File: src/rtl/uart_receiver_pkg.sv
// Shared UART definitions: receiver state encoding and bit-timing derivation.
// The transmitter imports the same helpers so both ends agree on timing.
package uart_receiver_pkg;

  typedef enum logic [2:0] {
    IDLE,
    START,
    DATA,
    STOP,
    WAIT_IDLE
  } rx_state_e;

  function automatic int calc_clks_per_bit(input int clk_hz, input int baud);
    return clk_hz / baud;
  endfunction

  function automatic int calc_half_bit(input int clks_per_bit);
    return clks_per_bit / 2;
  endfunction

endpackage

File: src/rtl/uart_receiver_sync_2ff.sv
// Two-flop synchronizer for a single asynchronous input with a configurable
// reset value, so idle-high lines do not look like an edge coming out of reset.
module sync_2ff #(
  parameter logic RESET_VALUE = 1'b1
) (
  input  logic clk,
  input  logic reset,
  input  logic d,
  output logic q
);

  logic meta;

  always_ff @(posedge clk) begin
    if (reset) begin
      meta <= RESET_VALUE;
      q    <= RESET_VALUE;
    end else begin
      meta <= d;
      q    <= meta;
    end
  end

endmodule

File: src/rtl/uart_receiver.sv
// 8N1 UART receiver: mid-bit sampling from a half-bit start qualification,
// registered byte/frame-error pulses and break handling after a bad stop bit.
module uart_receiver
  import uart_receiver_pkg::*;
#(
  parameter int comm_clk_frequency = 50_000_000,
  parameter int baud_rate          = 115_200
) (
  input  logic       clk,
  input  logic       reset,
  input  logic       uart_rx,
  output logic [7:0] rx_byte,
  output logic       rx_new_byte,
  output logic       rx_frame_error,
  output logic       rx_busy
);

  localparam int CLKS_PER_BIT = calc_clks_per_bit(comm_clk_frequency, baud_rate);
  localparam int HALF_BIT     = calc_half_bit(CLKS_PER_BIT);
  localparam int TIMER_W      = $clog2(CLKS_PER_BIT);

  localparam logic [TIMER_W-1:0] HALF_LAST = TIMER_W'(HALF_BIT - 1);
  localparam logic [TIMER_W-1:0] BIT_LAST  = TIMER_W'(CLKS_PER_BIT - 1);

  logic               rx_s;
  rx_state_e          state, state_next;
  logic [TIMER_W-1:0] timer, timer_next;
  logic [2:0]         bit_index, bit_index_next;
  logic [7:0]         shift_reg, shift_next;
  logic [7:0]         byte_next;
  logic               new_next, err_next;

  sync_2ff #(
    .RESET_VALUE(1'b1)
  ) u_sync (
    .clk  (clk),
    .reset(reset),
    .d    (uart_rx),
    .q    (rx_s)
  );

  always_ff @(posedge clk) begin
    if (reset) begin
      state          <= IDLE;
      timer          <= '0;
      bit_index      <= '0;
      shift_reg      <= '0;
      rx_byte        <= 8'h00;
      rx_new_byte    <= 1'b0;
      rx_frame_error <= 1'b0;
    end else begin
      state          <= state_next;
      timer          <= timer_next;
      bit_index      <= bit_index_next;
      shift_reg      <= shift_next;
      rx_byte        <= byte_next;
      rx_new_byte    <= new_next;
      rx_frame_error <= err_next;
    end
  end

  // The timer is cleared at every sample point, so it never needs to wrap.
  always_comb begin
    state_next     = state;
    timer_next     = timer;
    bit_index_next = bit_index;
    shift_next     = shift_reg;
    byte_next      = rx_byte;
    new_next       = 1'b0;
    err_next       = 1'b0;

    case (state)
      IDLE: begin
        timer_next = '0;
        if (!rx_s) begin
          state_next = START;
        end
      end

      START: begin
        if (timer == HALF_LAST) begin
          timer_next = '0;
          if (!rx_s) begin
            state_next     = DATA;
            bit_index_next = '0;
          end else begin
            state_next = IDLE;
          end
        end else begin
          timer_next = timer + 1'b1;
        end
      end

      DATA: begin
        if (timer == BIT_LAST) begin
          timer_next            = '0;
          shift_next[bit_index] = rx_s;
          if (bit_index == 3'd7) begin
            state_next = STOP;
          end else begin
            bit_index_next = bit_index + 3'd1;
          end
        end else begin
          timer_next = timer + 1'b1;
        end
      end

      STOP: begin
        if (timer == BIT_LAST) begin
          timer_next = '0;
          if (rx_s) begin
            byte_next  = shift_reg;
            new_next   = 1'b1;
            state_next = IDLE;
          end else begin
            err_next   = 1'b1;
            state_next = WAIT_IDLE;
          end
        end else begin
          timer_next = timer + 1'b1;
        end
      end

      WAIT_IDLE: begin
        timer_next = '0;
        if (rx_s) begin
          state_next = IDLE;
        end
      end

      default: begin
        state_next = IDLE;
        timer_next = '0;
      end
    endcase
  end

  assign rx_busy = (state != IDLE);

endmodule

File: config.mk
export PLATFORM = asap7
export DESIGN_NAME = uart_receiver
export DESIGN_NICKNAME = d
export VERILOG_FILES = /design/src/rtl/uart_receiver_pkg.sv /design/src/rtl/uart_receiver_sync_2ff.sv /design/src/rtl/uart_receiver.sv
export SDC_FILE = /design/constraint.sdc
export NUM_CORES = 1
export LEC_CHECK = 0
export ABC_AREA = 1
export BUFFER_PORTS_ARGS = -buffer_cell BUFx2_ASAP7_75t_R
export CORE_ASPECT_RATIO = 1.75
export CORE_MARGIN = 1
export CORE_UTILIZATION = 45
export CORNER = TC
export DETAILED_ROUTE_END_ITERATION = 12
export GPL_TIMING_DRIVEN = 1
export PLACE_DENSITY = 0.71
export SLEW_MARGIN = 20
export SYNTH_ARGS = -nofsm -noshare
export SYNTH_HDL_FRONTEND = slang
export SYNTH_SLANG_ARGS = --single-unit
File: constraint.sdc
# times in ps, capacitances in fF
create_clock -name clk -period 350 [get_ports clk]
set_input_delay 52.5 -clock clk [delete_from_list [all_inputs] [get_ports clk]]
set_output_delay 52.5 -clock clk [all_outputs]
set_load 2 [all_outputs]
==> flow_summary.ini, run 1 <==
[power]
p_comb_share_pct = 31.3
power.internal_mw = 0.194
net-switching-power_mw = 0.105
p_clk_share_pct = 23.5
p_seq_share_pct = 45.2
peakVddDrop_uv = 1790
power_per_cell_area_nw_per_um2 = 8920
power_switching_share_pct = 35.2
static_leakage_nw = 28.0

[setup_path]
arrival_ps = 304
cp_max_fo = 6
setup.worst_path.class = reg2reg
worst-endpoint-required_ps = 387
start_kind = register
crit_path_end_kind = register
worst_r2r_path_depth = 6

[grt]
grt_first_pass_wirelength_um = 742
grt_start_max_net_pins = 17
overflow = 0
via_count_of_the_first_global_routing_pass = 1778
grt_use_total_pct = 5.59

[synthesis]
dominant_combinational_cell_family_by_area_after_synthesis = simple AND/OR/NAND/NOR gates
yosysUniqueCellTypes = 25
post_synthesis_compound_gate_area_fraction_pct = 16.2
post_synth_fa_ha_maj_area_fraction_pct = 0
ys_seq_area_share_pct = 33.9
post_synth_and_or_nand_nor_area_fraction_pct = 39.7
count_of_mapped_cells_out_of_synthesis = 237
yosys_warnings = 1
synth_xor_area_share_pct = 1.60
synth.net_count = 240
synth_seq_cells = 35
syn_avg_cell_area_um2 = 0.127
synth_area_um2 = 30.1

[floorplan]
core.rowCount = 39
floorplan.initialDensity_pct = 46.5
die-area_um2 = 105
pin_count = 14
die_width_um = 8.19
core_region_area_um2 = 64.8
die_h_um = 12.8

[clocking]
tritoncts = done
cts_setup_buffers = 0
cts.root.buffer_cell = BUFx2
clock_sinks = 35
cts_inserted_buffers = 5
clkTransAtPathRegs_ps = 32
post_cts_hold_buffer_count = 0
post_cts_resized = 0
cts.htree.levels = 2
cts-root-to-sink-buffers = 2
worstSkewPairLatency_ps = 52

[layout]
insertedDiodeCount = 0
num-nets-final = 254
final_cells = 329
flip_flop_count_of_the_largest_register_after_layout = 9
fraction_of_final_layout_cells_with_drive_strength_greater_than_1_pct = 28.3
area_growth_syn_to_fin_pct = 11.1

[detailed_routing]
post_detailed_route_drc_marker_count = 0
detailroute.wirelength.m3_um = 265
wl_m2_um = 130
postRouteWirelength_um = 425
detailedRoute.firstIterationViolations = 7
number_of_routed_nets_with_antenna_violations = 0
via_per_instance_ratio = 5.26
vias = 1729
detail_route.wl_per_cell_um = 1.29
m4WireLength_um = 16
detailedRoute.firstPassIterationCount = 2

[timing]
setup_tns_ps = 0
final_max_tran_viols = 0
finClkSkew_ps = 4.67
fmax_mhz = 3750
timing.slew.headroom_pct = 74.1
setup_viol_count_final = 0
grt_setup_unrepaired = no
tightest_slew_ps = 82.9
min_period_over_period_pct = 76.3
layout_min_cycle_time_ps = 267
final-hold-violation-count = 0

[run]
drv_cap = 0

[placed_design]
dpl.cell_count = 322
gp_congestion = 0.501
hpwlAfterDp_um = 360
quantity_of_i_o_buffers_inserted_on_ports = 13

[status]
outcome = finished, final reports clean

[min_path]
worstHoldPathCells = 2
hold_path_class = in2reg
-- through the flow --
step,area (um^2),hold slack [ps],utilization (%),worst slack (ps),power (mW)
global route,33.5,13.8,51.6,72.8,0.308
floorplan,30.1,45.7,-,104,0.226
CTS,33.5,16.6,51.6,82.2,0.301
detailed placement,32.8,47.0,50.6,87.7,0.234
finish,33.5,18.5,51.6,83.1,0.299
global placement,32.8,46.3,50.6,90.3,0.233
-- worst paths after layout --
kind               start            to  slack, ps
min reg2reg  u_sync.meta      u_sync.q         46
max reg2reg     timer[0]  shift_reg[0]         83
max             timer[0]  shift_reg[0]         83
min              uart_rx   u_sync.meta         19
-- cells in the mapped netlist --
library cell	instances	area share, %
AND2x2	19	5.5
AND2x4	2	0.97
AND3x1	12	3.5
AND4x1	2	0.68
AO21x1	4	1.2
AOI21x1	13	5.0
BUFx2	5	1.2
BUFx6f	2	0.97
DFFHQNx1	35	34
INVx1	37	5.4
INVx2	6	1.2
NAND2x1	12	3.5
NAND2x2	5	2.4
NAND3x1	10	5.3
NAND3x2	3	2.9
NOR2x1	25	7.3
NOR2x2	7	3.4
NOR3x1	4	2.1
NOR3x2	1	0.97
OA21x2	2	0.68
OAI21x1	24	9.3
OR2x2	2	0.58
OR3x1	2	0.58
XNOR2x2	2	1.1
XOR2x2	1	0.53
-- per-layer routing --
layer  track usage [%]  vias to the layer above  part of all wire [%]
M3                14.3                       27                    62
M6                   0                        0                     0
M2                8.42                      926                    31
M4                1.82                       14                   3.8
M5                2.28                        0                   3.1
M1                   -                      762                     -
M7                   0                        -                     0
-- cell type report --
cell class / instances / area (um^2)
timing repair buffer: 14 / 1.04
sequential: 35 / 10.2
inverter: 43 / 1.97
clock buffer: 7 / 0.685
multi-input combinational: 152 / 17.3
fill: 362 / 31.3
tap: 78 / 2.27
-- placed cells by master (no fill, tap or decap) --
cell type	netlist	layout
INVx2	6	6
AOI21x1	13	13
INVx1	37	37
DFFHQNx1	35	35
AO21x1	4	4
OR2x2	2	2
AND4x1	2	2
NOR3x1	4	4
AND2x4	2	2
AND3x1	12	12
NOR2x2	7	7
NOR3x2	1	1
NAND2x1	12	12
XNOR2x2	2	2
OR3x1	2	2
NOR2x1	25	25
BUFx2	5	18
NAND3x2	3	3
NAND3x1	10	10
BUFx3	0	1
OA21x2	2	2
BUFx10	0	1
OAI21x1	24	24
BUFx4f	0	1
NAND2x2	5	5
XOR2x2	1	1
AND2x2	19	19
-- cell families after synthesis --
| logic type | count (synthesis) |
|---|---|
| AO/OA/AOI/OAI | 43 |
| XOR/XNOR | 3 |
| buffers and inverters | 50 |
| flip-flops | 35 |
| AND/OR/NAND/NOR | 106 |
-- power groups by stage --
stage	clock, mW	sequential [mW]	combinational [mW]
finish	0.0702	0.135	0.0934
global route	0.0743	0.135	0.0978
CTS	0.0717	0.135	0.0939
detailed placement	0	0.140	0.0935
global placement	0	0.140	0.0930
floorplan	0	0.137	0.0892
-- critical path, cell delays in order (launching register included) --
cell and delay [ps]:
DFFHQNx1 90, NOR3x2 37, NAND3x2 37, NOR2x2 32, NAND2x2 26, OAI21x1 15
AOI21x1 12
Power figures use the tool's default switching activity.
==> run 2, diff against run 1 <==
Clock period 350 ps to 250 ps, I/O delays scaled along.
==> flow_summary.ini, run 2 (synthesis gave the netlist of run 1 again) <==
[clocking]
clkTransAtPathRegs_ps = 34
cts.root.buffer_cell = BUFx2
tritoncts = done
cts.htree.levels = 2
worstSkewPairLatency_ps = 54
cts_inserted_buffers = 5
cts-root-to-sink-buffers = 2
clock_sinks = 35

[placed_design]
hpwlAfterDp_um = 381
dpl.cell_count = 349
quantity_of_i_o_buffers_inserted_on_ports = 13
gp_congestion = 0.487

[timing]
grt_setup_unrepaired = yes
fmax_mhz = 4070
final-hold-violation-count = 0
timing.slew.headroom_pct = 76.3
min_period_over_period_pct = 98.3
layout_min_cycle_time_ps = 246
setup_viol_count_final = 0
finClkSkew_ps = 5.06
final_max_tran_viols = 0
tightest_slew_ps = 76.0

[layout]
num-nets-final = 284
sequential_cell_area_in_the_final_layout_um2 = 10.2
area_growth_syn_to_fin_pct = 20.3
fraction_of_final_layout_cells_with_drive_strength_greater_than_1_pct = 36.9
insertedDiodeCount = 0
most_frequent_standard_cell_in_the_layout_excluding_fill_and_tap_cells = INVx1
most-common-layout-cells = INVx1, DFFHQNx1, BUFx3, NOR2x1, OAI21x1
multi_input_area_um2 = 17.3
final_cells = 360
flip_flop_count_of_the_largest_register_after_layout = 9
fill_cells = 365
final_core_utilization_pct = 55.9

[grt]
grt_use_total_pct = 5.87
grt_first_pass_wirelength_um = 771
via_count_of_the_first_global_routing_pass = 1895
grt_start_max_net_pins = 17
overflow = 0

[floorplan]
core_region_area_um2 = 64.8
die-area_um2 = 105
die_width_um = 8.19
die_h_um = 12.8
core.rowCount = 39
pin_count = 14
floorplan.initialDensity_pct = 46.5

[detailed_routing]
vias = 1830
post_detailed_route_drc_marker_count = 0
number_of_routed_nets_with_antenna_violations = 0
detailedRoute.firstPassIterationCount = 2
postRouteWirelength_um = 448
via_per_instance_ratio = 5.08
detailedRoute.firstIterationViolations = 28
detail_route.wl_per_cell_um = 1.24

[min_path]
hold_path_class = in2reg

[setup_path]
slowest_delay_ps = 82
cp_max_fo = 7
worst_path_dominant_cell_family = flip-flops
start_kind = register
critical_path.n_buffers_inverters = 1
critical_path_cell_list = NAND2x2, NOR2x2, NAND2x1, OAI21x1, AOI21x1, INVx2, NOR2x1
worst-endpoint-required_ps = 291
setup.worst_path.class = reg2reg
cpMaxStageDelayCell = DFFHQNx2
crit_path_end_kind = register
arrival_ps = 287

[power]
power_per_cell_area_nw_per_um2 = 12200
power_mw = 0.443
static_leakage_nw = 33.9
peakVddDrop_uv = 3560

[status]
outcome = finished, final reports clean

[run]
drv_cap = 0
run 2: changes by cell type in the layout (fill, tap and decap cells not counted), sizes merged:
cell / previous run / this run
BUF: 21 / 51
INV: 43 / 44
run 2: what timing repair did:
item                                    CTS  global route
pin swaps                                 0             8
setup buffers                             0             2
gates resized for setup                   1             1
hold endpoints to repair                  1             0
endpoints found under the setup margin    4             9
hold buffers                              1             0
run 2: cell type report:
cell class / instances / area share (%)
Clock inverter: 1 / 0.201
Multi-Input combinational cell: 152 / 47.7
Sequential cell: 35 / 28.2
Clock buffer: 7 / 1.89
Tap cell: 78 / 6.28
Inverter: 43 / 5.43
Timing Repair Buffer: 44 / 10.2
run 2: stage by stage:
| step | hold WS (ps) | worst slack, ps | cell area [um^2] | TNS, ps |
|---|---|---|---|---|
| after floorplan | 45.7 | 3.75 | 30.1 | 0 |
| after global placement | 46.7 | 5.10 | 35.2 | 0 |
| after detailed placement | 46.9 | 1.65 | 35.2 | 0 |
| after CTS | 16.5 | 1.72 | 36.1 | 0 |
| after global routing | 14.8 | -5.72 | 36.2 | -35.3 |
| final | 18.7 | 4.31 | 36.2 | 0 |
run 2: worst register-to-register path, stage delays in order, from the launching register on:
cell and delay [ps]:
DFFHQNx2 82, NAND2x2 25, NOR2x2 19, NAND2x1 18, OAI21x1 15, AOI21x1 36
INVx2 26, NOR2x1 14
run 2: routing by layer:
metal	global-route usage (%)	wire length, um	vias to the layer above
M1	-	-	823
M2	8.87	138	958
M3	14.8	277	33
M4	1.82	18	16
M5	2.64	14	0
M6	0	0	0
M7	0	0	-
run 2: path summary, 6_finish.rpt:
path / startpoint / slack [ps] / cells past startpoint / endpoint
worst max-delay path: timer[1] / 4 / 7 / timer[6]
worst min-delay path: uart_rx / 19 / 3 / u_sync.meta
worst max register to register: timer[1] / 4 / 7 / timer[6]
worst min register to register: u_sync.meta / 46 / 1 / u_sync.q
run 2: report_power, final:
part | switching, mW | internal, mW
sequential | 0.00980 | 0.176
clock | 0.0576 | 0.0458
combinational | 0.0868 | 0.0673
total | 0.154 | 0.289
